`src/rtl/acc_pkg.sv`:
```
// Shared accelerator queue definitions: word width, fetcher FSM states and the
// slot word order used by both the queue writer and the task fetcher.
package acc_pkg;

  localparam int WORD_W = 64;

  // Position of each field inside a ready-queue slot.
  localparam int SLOT_TID_IDX  = 0;
  localparam int SLOT_TWID_IDX = 1;
  localparam int SLOT_ARG0_IDX = 2;

  typedef enum logic [1:0] {
    IDLE,
    READ,
    LAST,
    VALID
  } fetch_state_e;

endpackage

```
`src/rtl/queue_read_if.sv`:
```
// Read-side port of the ready queue: dout is registered by the queue and
// appears one cycle after read.
interface QueueRead;
  import acc_pkg::*;

  logic              read;
  logic              empty;
  logic [WORD_W-1:0] dout;

  modport master (output read, input empty, input dout);
  modport slave  (input read, output empty, output dout);

endinterface

```
`src/rtl/acc_task_fetcher.sv`:
```
// Pops one complete task slot from the ready queue, assembles the task
// descriptor and offers it to the accelerator core over valid/ready.
module acc_task_fetcher
  import acc_pkg::*;
#(
  parameter int NARGS = 1
) (
  input  logic                    clk,
  input  logic                    rst,
  QueueRead.master                read_port,
  output logic                    task_valid,
  input  logic                    task_ready,
  output logic [WORD_W-1:0]       task_id,
  output logic [WORD_W-1:0]       task_wid,
  output logic [WORD_W*NARGS-1:0] task_args,
  output logic [31:0]             tasks_dispatched
);

  localparam int SLOT_SIZE = NARGS + 2;
  localparam int CNT_W     = $clog2(SLOT_SIZE + 1);

  fetch_state_e      state_q, state_d;
  logic [CNT_W-1:0]  rd_cnt_q;
  logic [CNT_W-1:0]  cap_cnt_q;
  logic [31:0]       disp_cnt_q;
  logic [WORD_W-1:0] payload_q [SLOT_SIZE];
  logic              capture;

  // NOTE: every signal written here gets a default first so no path leaves it
  // unassigned, which would otherwise infer a latch.
  always_comb begin
    state_d = state_q;
    unique case (state_q)
      IDLE:  if (!read_port.empty) state_d = READ;
      READ:  if (rd_cnt_q == CNT_W'(SLOT_SIZE - 1)) state_d = LAST;
      LAST:  state_d = VALID;
      VALID: if (task_ready) state_d = IDLE;
      default: state_d = IDLE;
    endcase
  end

  // dout lags read by one cycle, so the word is captured the cycle after its read.
  assign capture        = ((state_q == READ) && (rd_cnt_q != '0)) || (state_q == LAST);
  assign read_port.read = (state_q == READ);
  assign task_valid     = (state_q == VALID);

  // NOTE: sequential state uses non-blocking assignments so every register
  // samples the pre-edge values regardless of statement order.
  always_ff @(posedge clk) begin
    if (rst) begin
      state_q    <= IDLE;
      rd_cnt_q   <= '0;
      cap_cnt_q  <= '0;
      disp_cnt_q <= '0;
      // NOTE: the payload is a handful of flops driving outputs with defined
      // reset values, so unlike a RAM it is reset explicitly.
      for (int i = 0; i < SLOT_SIZE; i++) payload_q[i] <= '0;
    end else begin
      state_q <= state_d;

      if ((state_q == IDLE) && !read_port.empty) begin
        rd_cnt_q  <= '0;
        cap_cnt_q <= '0;
      end

      if (state_q == READ) rd_cnt_q <= rd_cnt_q + CNT_W'(1);

      if (capture) begin
        cap_cnt_q <= cap_cnt_q + CNT_W'(1);
        for (int i = 0; i < SLOT_SIZE; i++) begin
          if (cap_cnt_q == CNT_W'(i)) payload_q[i] <= read_port.dout;
        end
      end

      if ((state_q == VALID) && task_ready) disp_cnt_q <= disp_cnt_q + 32'd1;
    end
  end

  assign task_id          = payload_q[SLOT_TID_IDX];
  assign task_wid         = payload_q[SLOT_TWID_IDX];
  assign tasks_dispatched = disp_cnt_q;

  always_comb begin
    task_args = '0;
    for (int i = 0; i < NARGS; i++) begin
      task_args[WORD_W*i +: WORD_W] = payload_q[SLOT_ARG0_IDX + i];
    end
  end

endmodule

```
`src/flat_wrapper.sv`:
```
// flat-port wrapper written by rule: the top's interface ports become plain ports
module acc_task_fetcher_flat import acc_pkg::*;
#(
  parameter int NARGS = 1
)
  (clk, rst, task_valid, task_ready, task_id, task_wid, task_args, tasks_dispatched, read_port_read, read_port_empty, read_port_dout);
  QueueRead read_port_i ();
  input  logic clk;
  input  logic rst;
  output logic task_valid;
  input  logic task_ready;
  output logic [WORD_W-1:0] task_id;
  output logic [WORD_W-1:0] task_wid;
  output logic [WORD_W*NARGS-1:0] task_args;
  output logic [31:0] tasks_dispatched;
  output wire logic [$bits(read_port_i.read)-1:0] read_port_read;
  input wire logic [$bits(read_port_i.empty)-1:0] read_port_empty;
  input wire logic [$bits(read_port_i.dout)-1:0] read_port_dout;
  assign read_port_read = read_port_i.read;
  assign read_port_i.empty = read_port_empty;
  assign read_port_i.dout = read_port_dout;
  acc_task_fetcher #(.NARGS(NARGS)) u_core (.clk(clk), .rst(rst), .read_port(read_port_i), .task_valid(task_valid), .task_ready(task_ready), .task_id(task_id), .task_wid(task_wid), .task_args(task_args), .tasks_dispatched(tasks_dispatched));
endmodule
```
`config.mk`:
```
export PLATFORM = asap7
export DESIGN_NAME = acc_task_fetcher_flat
export DESIGN_NICKNAME = d
export VERILOG_FILES = /design/src/rtl/acc_pkg.sv /design/src/rtl/queue_read_if.sv /design/src/rtl/acc_task_fetcher.sv /design/src/flat_wrapper.sv
export SDC_FILE = /design/constraint.sdc
export NUM_CORES = 1
export LEC_CHECK = 0
export BUFFER_PORTS_ARGS = -buffer_cell BUFx2_ASAP7_75t_R
export CELL_PAD_IN_SITES_DETAIL_PLACEMENT = 1
export CELL_PAD_IN_SITES_GLOBAL_PLACEMENT = 1
export CORE_UTILIZATION = 37
export CORNER = BC
export DETAILED_ROUTE_END_ITERATION = 8
export PLACE_DENSITY_LB_ADDON = 0.1
export SLEW_MARGIN = 20
export SYNTH_ARGS = -nofsm -noshare
export SYNTH_HDL_FRONTEND = slang
export SYNTH_SLANG_ARGS = --single-unit
```
`constraint.sdc`:
```
# times in ps, capacitances in fF
create_clock -name clk -period 220 [get_ports clk]
set_input_delay 22 -clock clk [delete_from_list [all_inputs] [get_ports clk]]
set_output_delay 22 -clock clk [all_outputs]
set_load 0.5 [all_outputs]
```
[Word level (Yosys, flattened, before mapping)]
Memories as Yosys holds them, arrays and structs flattened.
Index checks and enable logic that the tools add are counted.
Word-level totals
  output and inout bits: 226
  register bits after elaboration: 38
  bits in writable memories: 192
  memories: 1
Cells by class
  bitwise operators: 3
  mux-type cells: 24
  reduce and logical (&&, ||, !) cells: 11
  equality and inequality tests: 9
  $add $sub $neg: 3
Memory list
  u_core.payload_q: words 3, width 64, rd ports 3, clocked after memory_dff 0, wr ports 3, line acc_task_fetcher.sv:26  | logic [WORD_W-1:0] payload_q [SLOT_SIZE];
Operators by type and width (count)
  $mux 64: 3
  $add 32x1->32 const B: 1
  $mux 1: 14
  $mux 2: 6
  $eq 2x2->1 const B: 4
  $pmux 2 s4: 1
  $reduce_bool 2->1: 3
  $add 2x1->2 const B: 2
  $eq 2x1->1 const B: 2
  $logic_not 2->1: 2
  $ne 2x1->1 const B: 2
  $logic_and 1x1->1: 3
  $or 1x1->1: 3
  $reduce_and 3->1: 1
  $ne 2x2->1 const B: 1
  $logic_not 1->1: 1
  $logic_or 1x1->1: 1

[Longest topological paths before layout]
Gate-level depths: netlist (run 1).
  depth after elaboration: 7
  depth in mapped cells: 8
  mapped depth without buffers: 6

[Worst setup path before layout (run 1)]
OpenSTA, ideal clock, no wires.
  path type: register -> register
  from: reg u_core.disp_cnt_q[8] (netlist: u_core.tasks_dispatched[8])
  to: reg u_core.disp_cnt_q[27] (netlist: u_core.tasks_dispatched[27])
  path slack: 8.8 ps
  arrival time: 196.0 ps
  stages on the path, launching flop included: 6
  path buffers: 0
  data required time: 204.8 ps
  path through: DFFHQNx1 OR5x1 OR5x1 OR4x2 OAI21x1 AND3x2
Between the ends
  word-level cells in the longest chain between the ends: 1
Ends and longest elaborated chain
  start: declaration: line acc_task_fetcher.sv:25  | logic [31:0] disp_cnt_q;
  start signal: assignment: line acc_task_fetcher.sv:75  | if ((state_q == VALID) && task_ready) disp_cnt_q <= disp_cnt_q + 32'd1;
  $add 32x1->32: line acc_task_fetcher.sv:75
No other way between the ends.
A chain may end at the register's enable or synchronous reset.

==> run metrics, run 1 <==
Final Non-Filler Cells 1,697; gpl congestion about 0.54; Leak roughly 120 nW; DR WL M4 405 µm; hold violation total from the final report 0; slew at the pin with the worst max-slew slack 128 ps; Worst setup SP type flop; max_cap viols 0; register area 67.1 µm²; most frequent CP cell BUFx6f; WL M2 1.39 mm; CTS tree done; fin crit share a little over nine tenths; syn_nets between 1k and 1.5k; Post-Route Setup TNS 0 ps; Crit Path Max Fanout roughly 40; RSZ-0062 raised after global routing false; Synth Warn # 1; Critical Path RT 287 ps; post-DP HPWL about 2.3 mm; CP max stage cell DFFHQNx1; fin nets between 1.5k and 2k; die area between 400 and 500 µm²; Mapped Cells 938; min Tclk post-route around 220 ps; HP Start read_port_dout[29]; via count 11.3k; Core Region 339 µm²; r2r endpoint u_core.payload_q[0][25]; M3 WL 1.89 mm; Peak VDD IR 4.38 mV; final worst slack 2.64 ps; drt first pass iters 4; CTS Buffer Depth 3; Post-Synthesis Cell Area 127 µm²; share of cells above drive strength 1 a little over half; Bufs and invs on worst path 3; Setup Crit Path Kind flop to flop; Worst Clk Skew approximately 5.6 ps; crit path capture type flop; Placed Cells 1,331; clk slew on worst S/H paths 12 ps; DIE HEIGHT 20.5 µm; Layout area overhead 41.9%; status complete, no violations; clk sinks 230; grt ovf 0; ant diodes 0; worst setup path start u_core.state_q[0]; hold crit path type primary input to flop; Fill cells 2,469; Place WS 7.15 ps; PortBufs 293; worst relative slew slack 60.0%; family with the most delay on the worst path compound AO/OA/AOI/OAI gates; fmax 4.60 GHz; Antenna Nets Post-Route 0; H-tree level count 1; first-pass GRT wire length around 5.6 mm; WHS Path Cells 5; drt via density 6.67; largest net degree at the start of global routing 61; post-synthesis register bit count 230; Avg Inst Size Synth 0.135 µm²; Synth cell types 25; pwr/cell area 17,400 nW/µm²; Seq/Total Area, Yosys 53.0%; fin. max-slew vios 0; Worst Hold Endpoint u_core.payload_q[0][29]; vias in the first global route ~11k; worst hold slack 4.52 ps; WL final 3.87 mm; gr usage total 10.4%; RR Startpoint u_core.state_q[0]; slowest stage delay, CP 41 ps; Power, Total 3.13 mW; CP cell instances BUFx6f > AOI21x1 > AND2x2 > OAI21x1 > OA21x2 > BUFx6f > AO32x1 > BUFx2; FP Rows just under 70; flop2flop setup slack 3 ps; CTS Buf Count 28; WP data arrival around 280 ps; number of DRC markers in iteration 0 233; Avg WL per Cell 2.28 µm; root cell of the clock tree BUFx4; Initial Util 37.3%; worst skew pair latency 73 ps; boundary pin count 294; area of the multi-input gates ~44 µm²; number of remaining DRC errors 0; Setup-failing EPs final 0; die width 20.5 µm; Reg2Reg Depth 8
metal layers:
| layer | part of all wire [%] | global-route usage [%] | vias to the layer above |
|---|---|---|---|
| M5 | 4.6 | 2.69 | 0 |
| M2 | 36 | 22.2 | 6041 |
| M6 | 0 | 0 | 0 |
| M4 | 10 | 3.87 | 199 |
| M3 | 49 | 21.9 | 708 |
| M1 | - | - | 4372 |
| M7 | 0 | 0 | - |
worst register-to-register path, stage by stage (launching register included):
cell and delay, ps:
DFFHQNx1 41, BUFx6f 19, AOI21x1 13, AND2x2 20, OAI21x1 13, OA21x2 24
BUFx6f 20, AO32x1 47, BUFx2 14
timing repair:
item                                    in CTS  in global routing
hold buffers                               276                 48
endpoints found under the setup margin       0                 21
resized for setup                            0                  2
setup buffers                                0                  1
hold endpoints to repair                   205                 44
state kept, by name, summed over array words and instances, names as in the netlist:
register,count
u_core.rd_cnt_q,2
u_core.payload_q,192
u_core.cap_cnt_q,2
u_core.state_q,2
u_core.tasks_dispatched,32
cells in the final DEF (no fill, tap or decap):
master / count
AND2x2: 24
AND3x1: 11
AND3x2: 2
AO211x2: 1
AO21x1: 3
AO32x1: 128
AOI21x1: 7
BUFx2: 625
BUFx3: 25
BUFx4: 3
BUFx4f: 3
BUFx6f: 9
BUFx8: 26
DFFHQNx1: 230
INVx1: 231
INVx2: 1
INVx5: 1
NAND2x1: 73
NOR2x1: 2
OA211x2: 65
OA21x2: 3
OAI21x1: 9
OR2x2: 7
OR2x6: 1
OR3x1: 26
OR4x1: 14
OR4x2: 2
OR5x1: 9
XNOR2x1: 6
XNOR2x2: 14
per-stage QoR:
step	util (%)	area, µm²
2_1_floorplan	-	127
3_3_place_gp	44.2	150
3_5_place_dp	44.2	150
4_1_cts	51.9	176
5_1_grt	53.0	180
6_report	53.0	180
logic make-up (layout without fill, tap and decap cells):
logic type / count (synthesis) / in the layout / share of synthesized area (%)
AOI/OAI and AO/OA: 216 / 216 / 19.9
xor gates and xnor gates: 20 / 20 / 2.60
buffers and inverters: 301 / 924 / 12.2
DFF: 230 / 230 / 53.0
and+or+nand+nor: 171 / 171 / 12.3
worst max path at each step:
stage                                       end  slack [ps]  cells after the start
detailed placement  u_core.tasks_dispatched[27]           7                      5
global placement    u_core.tasks_dispatched[27]           8                      5
finish                  u_core.payload_q[0][25]           3                      8
floorplan           u_core.tasks_dispatched[27]           9                      5
CTS                    u_core.payload_q[0][151]           1                      8
global route            u_core.payload_q[0][25]         0.6                      8
cell usage after synthesis (all sizes together):
library cell / count / area [µm²]
INV: 232 / 10.1
DFFHQN: 230 / 67.1
AO32: 128 / 14.9
NAND2: 73 / 6.39
BUF: 69 / 5.31
OA211: 65 / 7.58
OR3: 26 / 2.27
AND2: 24 / 2.10
XNOR2: 20 / 3.30
OR4: 16 / 1.66
AND3: 13 / 1.17
OAI21: 9 / 1.05
OR5: 9 / 1.05
OR2: 8 / 0.787
AOI21: 7 / 0.816
AO21: 3 / 0.262
OA21: 3 / 0.306
NOR2: 2 / 0.175
AO211: 1 / 0.233
power breakdown:
group,leakage [nW],switching (mW),internal [mW]
Sequential,37.9,0.0101,1.62
Combinational,73.8,0.139,0.161
Clock,4.88,0.551,0.649
Total,117,0.701,2.43
final cells by class:
type | count | area share [%]
timing repair buffer | 651 | 27.0
inverter | 232 | 5.66
clock buffer | 40 | 3.22
tap | 136 | 2.21
clock inverter | 1 | 0.0568
multi-input combinational | 407 | 24.5
sequential | 230 | 37.3
Power figures use the tool's default switching activity.
==> run 2: changes to the inputs <==
Settings changed: CTS_BUF_LIST from default to BUFx8_ASAP7_75t_R BUFx16f_ASAP7_75t_R.
==> run metrics, run 2 (same netlist as run 1, synthesis figures left out) <==
DIE HEIGHT 20.5 µm; ant diodes 0; clk sinks 230; fin nets 1,551; Initial Util 37.3%; post-DP HPWL 2.27 mm; gr usage total 10.1%; CTS Buf Count 28; WP data arrival 268 ps; fin crit share 97.1%; worst skew pair latency between 60 and 70 ps; boundary pin count 294; min Tclk post-route 214 ps; HP Start read_port_dout[29]; die area 420 µm²; status complete, no violations; RR Startpoint u_core.state_q[0]; number of remaining DRC errors 0; sw power 0.697 mW; FP Rows 68; WL final 3.62 mm; Final Non-Filler Cells 1,630; Setup Crit Path Kind flop to flop; hold violation total from the final report 0; crit path capture type flop; RSZ-0062 raised after global routing false; Core Region 339 µm²; final worst slack 6.35 ps; drt via density between 6 and 7; via count 10.9k; clock power share 39.1%; first-pass GRT wire length 5.47 mm; Place WS 7.15 ps; Placed Cells between 1k and 1.5k; commonest non-fill, non-tap cell in the layout BUFx2; Setup-failing EPs final 0; slew at the pin with the worst max-slew slack 107 ps; final instance area 175 µm²; CTS Buffer Depth 3; PortBufs a little under 300; die width 20.5 µm; Peak VDD IR between 4 and 5 mV; CTS tree done; number of DRC markers in iteration 0 277; Crit Path Max Fanout 12; internal power 2.43 mW; max reg flops 192; Avg WL per Cell around 2.2 µm; largest net degree at the start of global routing approximately 60; Worst Clk Skew 3.88 ps; clk slew on worst S/H paths about 11 ps; Largest Register u_core.payload_q; grt ovf 0; Antenna Nets Post-Route 0; max_cap viols 0; fin. max-slew vios 0; worst setup path start u_core.state_q[0]; Critical Path RT 274 ps; share of cells above drive strength 1 49.3%; H-tree level count 1; drt first pass iters 4; Layout area overhead 38.2%; most frequent cells in the layout BUFx2 (550), INVx1 (239), DFFHQNx1 (230), AO32x1 (128), NAND2x1 (73); worst relative slew slack 66.5%; Leak around 110 nW; gpl congestion 0.545; root cell of the clock tree BUFx8; Seq pwr share 52.2%; switching share of power 22.3%; Placed Area 150 µm²; vias in the first global route 10.6k; pwr/cell area 17,900 nW/µm²; Worst setup SP type flop; hold crit path type primary input to flop; fmax 4.68 GHz; Power, Total between 3 and 4 mW; Post-Route Setup TNS 0 ps; Comb pwr share under 10%
==> run 2: cell types whose count changed in the layout (fill, tap and decap cells not counted) <==
cell / change
BUFx2: -75
INVx1: +8
BUFx4: -3
BUFx10: +1
BUFx4f: -3
BUFx8: +6
BUFx6f: -1
==> run 2: area by class of cell <==
cell class / instances / area (µm²)
Fill cell: 2418 / 164
Sequential cell: 230 / 67.1
Multi-Input combinational cell: 407 / 44.1
Timing Repair Buffer: 584 / 43.7
Inverter: 232 / 10.2
Clock buffer: 32 / 5.60
Tap cell: 136 / 3.97
Clock inverter: 9 / 0.452
==> run 2: through the flow <==
step / utilization (%) / hold WS (ps)
after global placement: 44.2 / 41.3
after detailed placement: 44.2 / 41.3
after global routing: 51.6 / 0.522
final: 51.6 / 2.75
after CTS: 51.5 / 0.109
after floorplan: - / 27.2
==> run 2: critical path, stage by stage (launching register included) <==
cell and delay, ps:
DFFHQNx1 40, BUFx3 17, OR2x6 19, OR4x2 43, BUFx3 24, OR3x1 24, XNOR2x2 21, AND2x2 14
==> run 2: per-layer routing <==
layer  global-route usage (%)  wire [µm]  vias to the layer above
M3                       21.1       1730                      619
M5                       2.50        164                        0
M6                          0          0                        0
M4                       3.90        389                      195
M1                          -          -                     4239
M7                          0          0                        -
M2                       21.8       1330                     5831
==> run 2: timing repair <==
| item | CTS | global route |
|---|---|---|
| setup endpoints to repair | 0 | 28 |
| gates resized for setup | 0 | 3 |
| hold buffers | 255 | 2 |
| setup buffers | 0 | 1 |
| endpoints found under the hold margin | 201 | 2 |
==> run 2: worst paths after layout <==
| kind | to | slack [ps] | cells past startpoint |
|---|---|---|---|
| worst max-delay path | u_core.tasks_dispatched[9] | 6 | 7 |
| worst min-delay path | u_core.payload_q[0][157] | 3 | 4 |
| worst max register to register | u_core.tasks_dispatched[9] | 6 | 7 |
| worst min register to register | u_core.payload_q[0][29] | 44 | 2 |
==> run 2: power groups by stage <==
stage	Combinational (mW)	Sequential, mW	Clock (mW)
global placement	0.186	1.68	0
global route	0.286	1.63	1.29
CTS	0.269	1.63	1.24
finish	0.272	1.63	1.22
floorplan	0.105	1.68	0
detailed placement	0.186	1.68	0
